## config.mk

```make
export PLATFORM = asap7
export DESIGN_NAME = mux_arb_2to1
export DESIGN_NICKNAME = d
export VERILOG_FILES = /design/src/rtl/mux_arb_2to1.sv
export SDC_FILE = /design/constraint.sdc
export NUM_CORES = 1
export LEC_CHECK = 0
export BUFFER_PORTS_ARGS = -buffer_cell BUFx3_ASAP7_75t_R
export CAP_MARGIN = 15
export CORE_MARGIN = 2
export CORE_UTILIZATION = 48
export CORNER = TC
export CTS_CLUSTER_DIAMETER = 25
export CTS_CLUSTER_SIZE = 12
export DETAILED_ROUTE_END_ITERATION = 16
export GPL_ROUTABILITY_DRIVEN = 0
export GPL_TIMING_DRIVEN = 0
export PLACE_DENSITY = 0.8
export REMOVE_ABC_BUFFERS = 1
export SYNTH_ARGS = -nofsm -noshare
export SYNTH_HDL_FRONTEND = slang
export SYNTH_SLANG_ARGS = --single-unit
```

## constraint.sdc

```tcl
# times in ps, capacitances in fF
create_clock -name clk -period 260 [get_ports clk]
set_clock_uncertainty 5 [all_clocks]
set_input_delay 26 -clock clk [delete_from_list [all_inputs] [get_ports clk]]
set_output_delay 26 -clock clk [all_outputs]
set_load 5 [all_outputs]
```

## src/rtl/mux_arb_2to1.sv

```systemverilog
// Two-source arbiter feeding a single registered output word with source tag.
// MUX_ARB_ROUND_ROBIN_EN selects alternating contention; otherwise A has fixed priority.
module mux_arb_2to1 #(
    parameter int WIDTH = 16
) (
    input  logic             clk,
    input  logic             rst_n,
    input  logic             a_valid,
    input  logic [WIDTH-1:0] a_data,
    output logic             a_ready,
    input  logic             b_valid,
    input  logic [WIDTH-1:0] b_data,
    output logic             b_ready,
    output logic             out_valid,
    output logic [WIDTH-1:0] out_data,
    output logic             out_src,
    input  logic             out_ready
);

    typedef enum logic {
        EMPTY = 1'b0,
        FULL  = 1'b1
    } state_t;

    state_t           r_state;
    logic [WIDTH-1:0] r_data;
    logic             r_src;
    logic             r_last_src;

    logic             w_can_load;
    logic             w_grant_a;
    logic             w_grant_b;
    logic             w_accept;

    always_comb begin
        w_grant_a = 1'b0;
        w_grant_b = 1'b0;
`ifdef MUX_ARB_ROUND_ROBIN_EN
        // under contention the source that did not win last time goes next
        w_grant_a = a_valid && (!b_valid || r_last_src);
`else
        w_grant_a = a_valid;
`endif
        w_grant_b = b_valid && !w_grant_a;
    end

    assign w_can_load = (r_state == EMPTY) || out_ready;
    assign a_ready    = rst_n && w_can_load && w_grant_a;
    assign b_ready    = rst_n && w_can_load && w_grant_b;
    assign w_accept   = a_ready || b_ready;

    always_ff @(posedge clk or negedge rst_n) begin
        if (!rst_n) begin
            r_state    <= EMPTY;
            r_data     <= '0;
            r_src      <= 1'b0;
            r_last_src <= 1'b1;
        end else begin
            if (w_accept) begin
                r_data     <= a_ready ? a_data : b_data;
                r_src      <= b_ready;
                r_last_src <= b_ready;
            end
            unique case (r_state)
                EMPTY: begin
                    if (w_accept) r_state <= FULL;
                end
                FULL: begin
                    if (out_ready && !w_accept) r_state <= EMPTY;
                end
                default: r_state <= EMPTY;
            endcase
        end
    end

    assign out_valid = (r_state == FULL);
    assign out_data  = r_data;
    assign out_src   = r_src;

endmodule

```

==> results of run 1 <==
[kinds of logic after synthesis]
family / Yosys count / synth area share, %
AO/OA/AOI/OAI: 55 / 39.3
buffers and inverters: 30 / 12.1
flip-flops: 18 / 40.0
other: 1 / 0.257
AND/OR/NAND/NOR: 16 / 8.21
[sequential cells by signal (all words and copies together), names as in the netlist]
signal,cells
out_valid,1
out_data,16
out_src,1
[cell type report]
type / instances / share of cell area, %
Multi-Input combinational cell: 72 / 32.4
Inverter: 20 / 3.61
Tie cell: 18 / 3.09
Timing Repair Buffer: 81 / 27.7
Clock buffer: 4 / 1.55
Tap cell: 42 / 4.81
Sequential cell: 18 / 26.8
[synthesized netlist by cell type (all sizes together)]
cell | instances | area [sq um]
OA21 | 15 | 1.53
DFFASRHQN | 18 | 6.82
AO21 | 3 | 0.277
BUF | 10 | 1.15
OAI21 | 17 | 1.98
AOI22 | 15 | 2.19
AND2 | 1 | 0.0875
OA221 | 1 | 0.233
AO22 | 2 | 0.262
INV | 20 | 0.919
NAND2 | 15 | 1.31
TIEHI | 1 | 0.0437
OA211 | 2 | 0.233
[power by group]
part	internal [uW]	leakage, uW	total [uW]	switching [uW]
clock network	24.8	0.000443	50.9	26.1
logic	60.3	0.0149	134	73.3
registers	91.6	0.00333	103	11.2
[metal layers]
metal  vias up  share of wire, %  routed length (um)  track usage, %
M3         112                44                 201            9.95
M2         767                35                 157            10.9
M6           0                 0                   0               0
M7           -                 0                   0               0
M4          28                12                  55            2.87
M1         574                 -                   -               -
M5           0               8.2                  37            2.92
[what timing repair did]
item                       4_1_cts  5_1_grt
setup buffers                    3        4
hold endpoints to repair        34        0
pin swaps                        1        1
setup endpoints to repair       18       15
hold buffers                    18        0
gates resized for setup          1        0
cloned                           1        0
[worst reg2reg max path: stages, from the launching register on]
cell,delay [ps]
DFFASRHQNx1,78
BUFx6f,26
BUFx6f,16
OAI21x1,12
AO21x2,34
BUFx3,31
AOI22x1,18
[per-stage QoR]
stage,total power (uW),worst slack [ps],cells
2_1_floorplan,179,-108,127
3_3_place_gp,227,-146,225
3_5_place_dp,228,-146,225
4_1_cts,284,2.52,251
5_1_grt,296,10.6,255
6_report,287,16.1,255
[final timing paths]
kind,startpoint,to,slack (ps),depth (start not counted)
worst max-delay path,out_valid,b_ready,16,3
worst min-delay path,out_ready,out_valid,3,3
worst max register to register,out_valid,out_data[3],24,6
worst min register to register,out_data[5],out_data[5],50,1
max in group asynchronous,rst_n,out_data[12],205,3
min in group asynchronous,rst_n,out_src,17,3
==> reports/qor_table.md, run 1 <==
| Stage | Result | Value |
| --- | --- | --- |
| synth | Share of the yosys chip area belonging to registers | 40.0% |
| worst setup path | Biggest cell delay along the critical path | 80 ps |
| cells and area | Antenna diode count | 0 |
| cells and area | Finished Cell Area | 25.4 sq um |
| clock tree | Clock latency on the worst-skew pair | 45 ps |
| clock tree | CTS H-tree lvls | 1 |
| placement | Detail Placement HPWL | 321 um |
| global routing | Overall routing resource usage | 5.41% |
| cells and area | Combined area of the multi-input logic cells | 8.24 sq um |
| clock tree | Number of buffers between clock root and the deepest sink | 2 |
| power and ir drop | VDD IR-drop max | 0.00810 V |
| clock tree | Number of buffers added by the clock tree synthesis step | 3 |
| floorplan | Die Y | 9.96 um |
| drt | DRC violations left | 0 |
| global routing | Maximum number of pins on one net before global-route repair | 19 |
| floorplan | Rows | 21 |
| worst setup path | Arrival time of the worst setup path | 213 ps |
| drt | Number of violations reported at the end of detailed-routing iteration 0 | 4 |
| synth | Synth warnings | 1 |
| global routing | Number of global-route vias before repair | 1,392 |
| drt | DR vias/cell | 5.81 |
| cells and area | Commonest cells after routing, fill and taps aside | BUFx3 (59), BUFx2 (21), INVx1 (19) |
| clock tree | Clock transition at the registers of the reported paths | 32 ps |
| synth | Synth Register Bits | 18 |
| floorplan | Floorplan die width | 9.96 um |
| worst setup path | Slowest-stage cell, CP | DFFASRHQNx1 |
| synth | Distinct cell type count after synthesis | 18 |
| timing | Unrepaired setup endpoints after global routing | no |
| timing | Final worst-path cycle share | 93.8% |
| cells and area | Layout overhead on the synthesized area | 49.3% |
| timing | Rel. slew slack | 75.0% |
| power and ir drop | Static power due to leakage | 0.0187 uW |
| cells and area | Util after Layout | 76.2% |
| floorplan | Core region area | 33.4 sq um |
| drt | Routed WL | 452 um |
| drt | Via Count | 1,481 |
| timing | Max-slew violation total from the final report | 0 |
| drt | Wire per inst | 1.77 um |
| timing | Minimum period implied by the final worst setup slack | 244 ps |
| global routing | GR Overflow Total | 0 |
| worst setup path | Type of element launching the critical path | flip-flop |
| synth | Synthesized area | 17.0 sq um |
| floorplan | Initial cell density of the core | 51.1% |
| timing | Final setup TNS | 0 ps |
| worst setup path | Required time at the worst-slack endpoint | 229 ps |
| worst setup path | Critical path capture point type | primary output |
| hold path | Hold Path Class | input pin to flip-flop |
| placement | Port Buffer Count | 56 |
| worst setup path | Worst-path maximum fanout | 4 |
| drt | Post-DRT Antenna Nets | 0 |
| cells and area | Number of nets in the layout | 251 |
| run status | Outcome | finished, final reports clean |
| worst setup path | Worst setup path class | flip-flop to primary output |
| floorplan | Total I/O pin count | 57 |
| drt | Number of iterations in the first detailed-routing pass | 3 |
| timing | Final setup viols | 0 |
| synth | Synth Instances | 120 |
| cells and area | Register Area | 6.82 sq um |
| worst setup path | Critical path, cell by cell | OA211x2 > AND2x2 > BUFx3 |
| power and ir drop | Power density cells | 11,300 nW/um^2 |
| global routing | Wire length of the first global-routing pass | 702 um |
| flow run | Max_cap viols | 0 |
| placement | Instance area at placement | 22.8 sq um |
| clock tree | Clock tree from TritonCTS | built |
| floorplan | Area enclosed by the die boundary | 99.2 sq um |
| clock tree | Clk Tree Root Cell | BUFx2 |
| worst setup path | Family of cells with the greatest summed delay on the critical path | flip-flops |
| cells and area | Proportion of layout cells with a drive suffix above 1 | 50.2% |
| cells and area | Most frequent standard cell in the layout excluding fill and tap cells | BUFx3 |
| timing | Final Hold Slack | 2.95 ps |
| timing | Hold Violations, Final | 0 |
| cells and area | Number of fill cells in the layout | 168 |
| clock tree | Clock Sinks | 18 |
| worst setup path | Worst Path Buf+Inv | 1 |
| synth | Post-Syn Area per Cell | 0.142 sq um |
| timing | Max Clk Rate | 4100 MHz |
| timing | Slew of the pin with the lowest slew margin | 80.1 ps |
No activity file was read; power rests on OpenSTA's default activity.
==> run 2, diff against run 1 <==
- CTS_BUF_LIST: unset -> BUFx8_ASAP7_75t_R
- MAX_ROUTING_LAYER: unset -> M5
==> reports/qor_table.md, run 2 (same netlist as run 1, synthesis figures left out) <==
| Stage | Result | Value | Change |
| --- | --- | --- | --- |
| worst setup path | Worst-path maximum fanout | 7 | +3 |
| worst setup path | Critical path capture point type | primary output |  |
| drt | Routed WL | 451 um | -0.22% |
| global routing | M3 layer usage reported by global route | 9.58% | -0.37 points |
| timing | Final setup viols | 0 | unchanged |
| floorplan | Total I/O pin count | 57 | unchanged |
| cells and area | Proportion of layout cells with a drive suffix above 1 | 50.0% | -0.23 points |
| hold path | Hold Path Class | input pin to flip-flop |  |
| cells and area | Register Area | 6.82 sq um | unchanged |
| drt | Number of violations reported at the end of detailed-routing iteration 0 | 9 | +5 |
| global routing | Wire length of the first global-routing pass | 697 um | -0.71% |
| worst setup path | Setup slack, reg-to-reg | 33 ps | +9 ps |
| clock tree | Clock tree from TritonCTS | built |  |
| cells and area | Commonest cells after routing, fill and taps aside | BUFx3 (59), INVx1 (19) |  |
| drt | Number of iterations in the first detailed-routing pass | 3 | unchanged |
| clock tree | Clk Tree Root Cell | BUFx8 |  |
| timing | Rel. slew slack | 74.6% | -0.33 points |
| placement | Placed Cells | 225 | unchanged |
| power and ir drop | Power density cells | 12,300 nW/um^2 | +8.7% |
| global routing | Maximum number of pins on one net before global-route repair | 19 | unchanged |
| cells and area | Number of fill cells in the layout | 167 | -0.60% |
| power and ir drop | Fraction of power spent switching nets | 35.3% | -3.2 points |
| power and ir drop | Portion of total power attributed to sequential cells | 33.2% | -2.6 points |
| run status | Outcome | finished, final reports clean |  |
| timing | Hold Violations, Final | 0 | unchanged |
| timing | Final worst-path cycle share | 97.4% | +3.6 points |
| timing | Unrepaired setup endpoints after global routing | yes |  |
| floorplan | Area enclosed by the die boundary | 99.2 sq um | unchanged |
| worst setup path | Worst setup endpoint | b_ready |  |
| drt | DR vias/cell | 5.83 | +0.39% |
| clock tree | CTS H-tree lvls | 1 | unchanged |
| worst setup path | Required time at the worst-slack endpoint | 229 ps | about the same |
| worst setup path | Reg-to-reg startpoint | out_valid |  |
| drt | Via Count | 1,481 | unchanged |
| clock tree | Number of buffers added by the clock tree synthesis step | 3 | unchanged |
| worst setup path | Worst flop-to-flop path endpoint | out_data[2] |  |
| power and ir drop | VDD IR-drop max | 0.00875 V | +8.1% |
| drt | Post-DRT Antenna Nets | 0 | unchanged |
| worst setup path | Worst setup path class | flip-flop to primary output |  |
| global routing | Grt peak-use layer | M2 |  |
| cells and area | Max reg flops | 16 | unchanged |
| timing | Final Hold Slack | 9.97 ps | +7.02 ps |
| floorplan | Die Y | 9.96 um | unchanged |
| cells and area | Antenna diode count | 0 | unchanged |
| global routing | GR Util M4 | 3.28% | +0.41 points |
| floorplan | Core region area | 33.4 sq um | unchanged |
| power and ir drop | Pwr Total | 314 uW | +9.4% |
| worst setup path | Arrival time of the worst setup path | 222 ps | +9 ps |
| power and ir drop | Pint | 203 uW | +15% |
| worst setup path | Type of element launching the critical path | flip-flop |  |
| timing | Max-slew violation total from the final report | 0 | unchanged |
| timing | Minimum period implied by the final worst setup slack | 253 ps | +9.28 ps |
| drt | DRC violations left | 0 | unchanged |
| cells and area | Most frequent standard cell in the layout excluding fill and tap cells | BUFx3 |  |
| placement | Minimum setup slack after placement | -146 ps | -0.0630 ps |
| clock tree | Clock Sinks | 18 | unchanged |
| clock tree | Clock transition at the registers of the reported paths | 14 ps | -18 ps |
| cells and area | Util after Layout | 76.7% | +0.48 points |
| timing | Slew of the pin with the lowest slew margin | 81.2 ps | +1.07 ps |
| global routing | Number of global-route vias before repair | 1,433 | +2.9% |
| floorplan | Initial cell density of the core | 51.1% | unchanged |
| timing | PnR worst setup slack | 6.83 ps | -9.28 ps |
| global routing | M2 Track Usage GR | 10.9% | -0.036 points |
| power and ir drop | Net switching power of the design | 111 uW | +0.31% |
| placement | Port Buffer Count | 56 | unchanged |
| global routing | GR Overflow Total | 0 | unchanged |
| worst setup path | Worst-case reg-to-reg path depth | 3 | -3 |
| power and ir drop | Combinational power share | 41.7% | -4.8 points |
| cells and area | Combined area of the multi-input logic cells | 8.24 sq um | unchanged |
| drt | Wire per inst | 1.78 um | +0.17% |
| clock tree | Number of buffers between clock root and the deepest sink | 2 | unchanged |
| flow run | Max_cap viols | 0 | unchanged |
| cells and area | Number of nets in the layout | 250 | -0.40% |
| power and ir drop | Static power due to leakage | 0.0190 uW | +1.7% |
| floorplan | Rows | 21 | unchanged |
| placement | Detail Placement HPWL | 321 um | unchanged |
| power and ir drop | Clock network fraction of design power | 25.1% | +7.4 points |
| cells and area | Layout overhead on the synthesized area | 50.2% |  |
| global routing | Overall routing resource usage | 7.08% | +1.7 points |
| cells and area | Non-filler cells, final | 254 | -0.39% |
| worst setup path | Timing startpoint of the critical path | out_valid |  |
| clock tree | Clock latency on the worst-skew pair | 44 ps | about the same |
| timing | Max Clk Rate | 3950 MHz | -3.7% |
| floorplan | Floorplan die width | 9.96 um | unchanged |
==> run 2: cell types whose count changed in the layout (fill, tap and decap cells not counted) <==
cell    before  now
BUFx2       21   18
BUFx6f       4    3
BUFx8        1    4
==> run 2: power by group through the flow <==
stage / Combinational, uW / Sequential [uW] / Clock, uW
detailed placement: 122 / 105 / 0
CTS: 130 / 104 / 79.6
global route: 137 / 105 / 81.8
finish: 131 / 104 / 78.7
floorplan: 74.7 / 104 / 0
global placement: 121 / 105 / 0
==> run 2: layout make-up <==
type	instances	share of cell area (%)
multi-input cells	72	32.2
flip-flops and latches	18	26.7
well taps	42	4.78
tie cells	18	3.08
clock buffers	4	2.73
inverters	20	3.59
repair buffers	80	27.0
==> run 2: per-layer routing <==
layer,vias to the layer above,wire length [um]
M1,572,-
M2,779,162
M3,102,190
M4,28,55
M5,0,42
M6,0,0
M7,-,0
==> run 2: worst min path at each step <==
| stage | start | end | slack (ps) | cells past startpoint |
|---|---|---|---|---|
| floorplan | rst_n | out_data[0] | -0.2 | 0 |
| global placement | rst_n | out_data[10] | 29 | 1 |
| detailed placement | rst_n | out_data[9] | 29 | 1 |
| finish | out_ready | out_valid | 10 | 3 |
| global route | out_ready | out_valid | 10 | 3 |
| CTS | out_ready | out_valid | 9 | 3 |
==> run 2: timing repair <==
action	in CTS	in global routing
cloned	1	0
pin swaps	1	1
setup buffers	3	3
hold buffers	18	0
resized for setup	1	0
hold endpoints to repair	34	0
setup endpoints to repair	18	15
==> run 2: through the flow <==
stage          instance area [sq um]  TNS [ps]
2_1_floorplan                   16.6     -1506
3_3_place_gp                    22.8     -2187
3_5_place_dp                    22.8     -2207
4_1_cts                         25.3         0
5_1_grt                         25.6   -0.0290
6_report                        25.6         0
==> run 2: critical path, cell delays in order, from the launching register on <==
cell	delay (ps)
DFFASRHQNx1	87
OA211x2	44
AND2x2	22
BUFx3	24
==> run 3, diff against run 2 <==
- ABC_AREA: unset -> 1
- PLACE_DENSITY: 0.8 -> 0.79
==> reports/qor_table.md, run 3 <==
| Stage | Result | Value | Change |
| --- | --- | --- | --- |
| drt | Top routing layer in use | M5 |  |
| timing | Max-slew violation total from the final report | 0 | unchanged |
| global routing | GR Overflow Total | 0 | unchanged |
| power and ir drop | Static power due to leakage | 0.0207 uW | +8.6% |
| synth | Biggest area contributors in the synthesized netlist | DFFASRHQNx1 (39%), OAI21x1 (13%), AOI21x1 (11%) |  |
| worst setup path | Worst-path maximum fanout | 2 | -5 |
| clock tree | Clk Tree Root Cell | BUFx8 |  |
| clock tree | Number of buffers between clock root and the deepest sink | 2 | unchanged |
| synth | Main synth FF type | DFFASRHQNx1 |  |
| clock tree | Clock tree from TritonCTS | built |  |
| power and ir drop | Combinational power share | 44.7% | +3.0 points |
| worst setup path | Biggest cell delay along the critical path | 63 ps | -23 ps |
| clock tree | Number of buffers added by the clock tree synthesis step | 3 | unchanged |
| drt | Wire per inst | 1.63 um | -8.2% |
| timing | Final setup viols | 0 | unchanged |
| drt | M4 wire length | 58 um | +5.5% |
| timing | Final Hold Slack | 3.59 ps | -6.38 ps |
| synth | Most common cell in the netlist | INVx1 |  |
| global routing | Overall routing resource usage | 7.37% | +0.29 points |
| cells and area | Max reg flops | 16 | unchanged |
| drt | M3 wirelength from detailed routing | 200 um | +5.3% |
| timing | Hold Violations, Final | 0 | unchanged |
| worst setup path | Worst Path Buf+Inv | 2 | +1 |
| synth | Synth Instances | 135 | +13% |
| worst setup path | Required time at the worst-slack endpoint | 229 ps | about the same |
| clock tree | CTS H-tree lvls | 1 | unchanged |
| floorplan | Core region area | 34.0 sq um | +1.8% |
| synth | Share of the synthesized area in the top cell type | 38.6% | -1.4 points |
| drt | Number of iterations in the first detailed-routing pass | 2 | -1 |
| floorplan | Die Y | 10.1 um | +1.1% |
| flow run | Max_cap viols | 0 | unchanged |
| timing | Final worst-path cycle share | 91.5% | -5.8 points |
| floorplan | Initial cell density of the core | 52.0% | +0.93 points |
| timing | Rel. slew slack | 65.8% | -8.8 points |
| power and ir drop | Pint | 204 uW | +0.41% |
| drt | Post-DRT Antenna Nets | 0 | unchanged |
| timing | Slew of the pin with the lowest slew margin | 109 ps | +28.1 ps |
| worst setup path | Slowest-stage cell, CP | DFFASRHQNx1 |  |
| clock tree | Clock transition at the registers of the reported paths | 14 ps | about the same |
| drt | DR vias/cell | 5.22 | -10% |
| worst setup path | Arrival time of the worst setup path | 207 ps | -15 ps |
| floorplan | Total I/O pin count | 57 | unchanged |
| placement | Detail Placement HPWL | 335 um | +4.3% |
| cells and area | Number of fill cells in the layout | 171 | +2.4% |
| synth | Synthesized area | 17.7 sq um | +3.7% |
| clock tree | Clock latency on the worst-skew pair | 44 ps | about the same |
| hold path | Hold Path Class | input pin to flip-flop |  |
| power and ir drop | Fraction of power spent switching nets | 37.7% | +2.4 points |
| floorplan | Floorplan die width | 10.1 um | +1.1% |
| power and ir drop | Portion of total power attributed to sequential cells | 30.8% | -2.4 points |
| synth | Synth warnings | 1 | unchanged |
| cells and area | Commonest cells after routing, fill and taps aside | BUFx3 (62), INVx1 (29), OAI21x1 (20) |  |
| cells and area | Most frequent standard cell in the layout excluding fill and tap cells | BUFx3 |  |
| cells and area | Layout overhead on the synthesized area | 51.6% |  |
| timing | PnR worst setup slack | 22.0 ps | +15.1 ps |
| global routing | Number of global-route vias before repair | 1,526 | +6.5% |
| cells and area | Antenna diode count | 0 | unchanged |
| cells and area | Proportion of layout cells with a drive suffix above 1 | 53.0% | +3.0 points |
| worst setup path | Critical path capture point type | primary output |  |
| global routing | Maximum number of pins on one net before global-route repair | 19 | unchanged |
| power and ir drop | Power density cells | 12,200 nW/um^2 | -0.43% |
| timing | Final setup TNS | 0 ps | unchanged |
| clock tree | Clock Sinks | 18 | unchanged |
| drt | Via Count | 1,442 | -2.6% |
| power and ir drop | Clock network fraction of design power | 24.5% | -0.6 points |
| worst setup path | Type of element launching the critical path | flip-flop |  |
| global routing | Wire length of the first global-routing pass | 715 um | +2.6% |
| run status | Outcome | finished, final reports clean |  |
| drt | M2 routed wirelength after detailed routing | 155 um | -4.3% |
| synth | Post-Syn Area per Cell | 0.131 sq um | -7.8% |
| worst setup path | Worst setup path class | flip-flop to primary output |  |
| placement | Port Buffer Count | 56 | unchanged |
| synth | Distinct cell type count after synthesis | 13 | -5 |
| worst setup path | Critical Path Most Common Cell | BUFx3 |  |
| cells and area | Number of nets in the layout | 272 | +8.8% |
| synth | Cell type contributing the most total cell area after synthesis | DFFASRHQNx1 |  |
| worst setup path | Critical path, cell by cell | OAI21x1 > BUFx3 > NOR2x2 > BUFx3 |  |
| power and ir drop | Pwr Total | 327 uW | +4.2% |
| drt | DRC violations left | 0 | unchanged |
| drt | Routed WL | 450 um | -0.22% |
| floorplan | Area enclosed by the die boundary | 101 sq um | +2.2% |
| synth | Synth Register Bits | 18 | unchanged |
| timing | Unrepaired setup endpoints after global routing | no |  |
| timing | Max Clk Rate | 4200 MHz | +6.4% |
| synth | Synth async-reset ratio | 100% | unchanged |
| synth | Share of the yosys chip area belonging to registers | 38.6% | -1.4 points |
| power and ir drop | Net switching power of the design | 123 uW | +11% |
| power and ir drop | VDD IR-drop max | 0.00432 V | -51% |
| placement | Minimum setup slack after placement | -26.4 ps | +120 ps |
| synth | Most numerous cell types in the synthesized netlist | INVx1 (29), OAI21x1 (20), DFFASRHQNx1 (18), AOI21x1 (17), AND2x2 (16) |  |
| worst setup path | Family of cells with the greatest summed delay on the critical path | flip-flops |  |
| drt | Number of violations reported at the end of detailed-routing iteration 0 | 2 | -7 |
| floorplan | Rows | 21 | unchanged |
| timing | Minimum period implied by the final worst setup slack | 238 ps | -15.1 ps |
-- run 3: cell types whose count changed after synthesis, moves of 5 or more --
cell,delta
NAND2x1,-7
OA21x2,-15
BUFx2,-5
NAND2x2,+9
AND2x2,+15
INVx1,+10
AOI22x1,-15
AOI21x1,+17
INVx4,+9
-- run 3: final cells by class --
cell class	instances	area, sq um	share of cell area, %
timing repair buffer	82	6.95	26.0
multi-input combinational	73	8.16	30.5
tie	18	0.787	2.94
clock buffer	4	0.700	2.61
tap	42	1.22	4.57
sequential	18	6.82	25.5
inverter	39	2.14	8.00
-- run 3: kinds of logic (layout without fill, tap and decap cells) --
family,after synthesis,in the layout,share of synthesized area (%)
AND/OR/NAND/NOR,35,36,21.0
flip-flops,18,18,38.6
other,1,18,0.248
AO/OA/AOI/OAI,37,37,24.4
buffers and inverters,44,125,15.8
-- run 3: tightest hold or removal path, delay by kind of cell --
| family | cells | cell delay, ps |
|---|---|---|
| AO/OA/AOI/OAI | 1 | 9 |
| buffers and inverters | 2 | 31 |
-- run 3: stage by stage --
| stage | utilization, % | cells | cell area [sq um] |
|---|---|---|---|
| 2_1_floorplan | - | 147 | 17.8 |
| 3_3_place_gp | 70.3 | 245 | 23.9 |
| 3_5_place_dp | 70.3 | 245 | 23.9 |
| 4_1_cts | 78.6 | 275 | 26.7 |
| 5_1_grt | 78.9 | 276 | 26.8 |
| 6_report | 78.9 | 276 | 26.8 |
-- run 3: timing repair --
action                                 CTS  global route
hold buffers                            19             0
pin swaps                                3             0
endpoints found under the hold margin   35             0
setup buffers                            6             1
gates resized for setup                  1             0
gates cloned                             1             0
setup endpoints to repair               18            18
-- run 3: final timing paths --
check / start / to / slack [ps] / cells past startpoint
worst max-delay path: out_valid / a_ready / 22 / 4
worst min-delay path: out_ready / out_valid / 4 / 3
worst max register to register: out_valid / out_data[7] / 23 / 6
worst min register to register: out_src / out_src / 52 / 1
max in group asynchronous: rst_n / out_data[11] / 209 / 3
min in group asynchronous: rst_n / out_src / 19 / 3
-- run 3: per-layer routing --
metal / GRT usage (%) / vias to the layer above
M6: - / 0
M1: - / 577
M5: 3.10 / 0
M7: - / -
M2: 10.9 / 749
M3: 10.4 / 87
M4: 3.50 / 29
-- run 3: power by group through the flow --
stage	combinational, uW	clock [uW]	sequential [uW]
detailed placement	138	0	103
global placement	136	0	103
CTS	147	80.3	102
finish	146	80.2	101
global route	153	83.2	102
floorplan	91.7	0	103
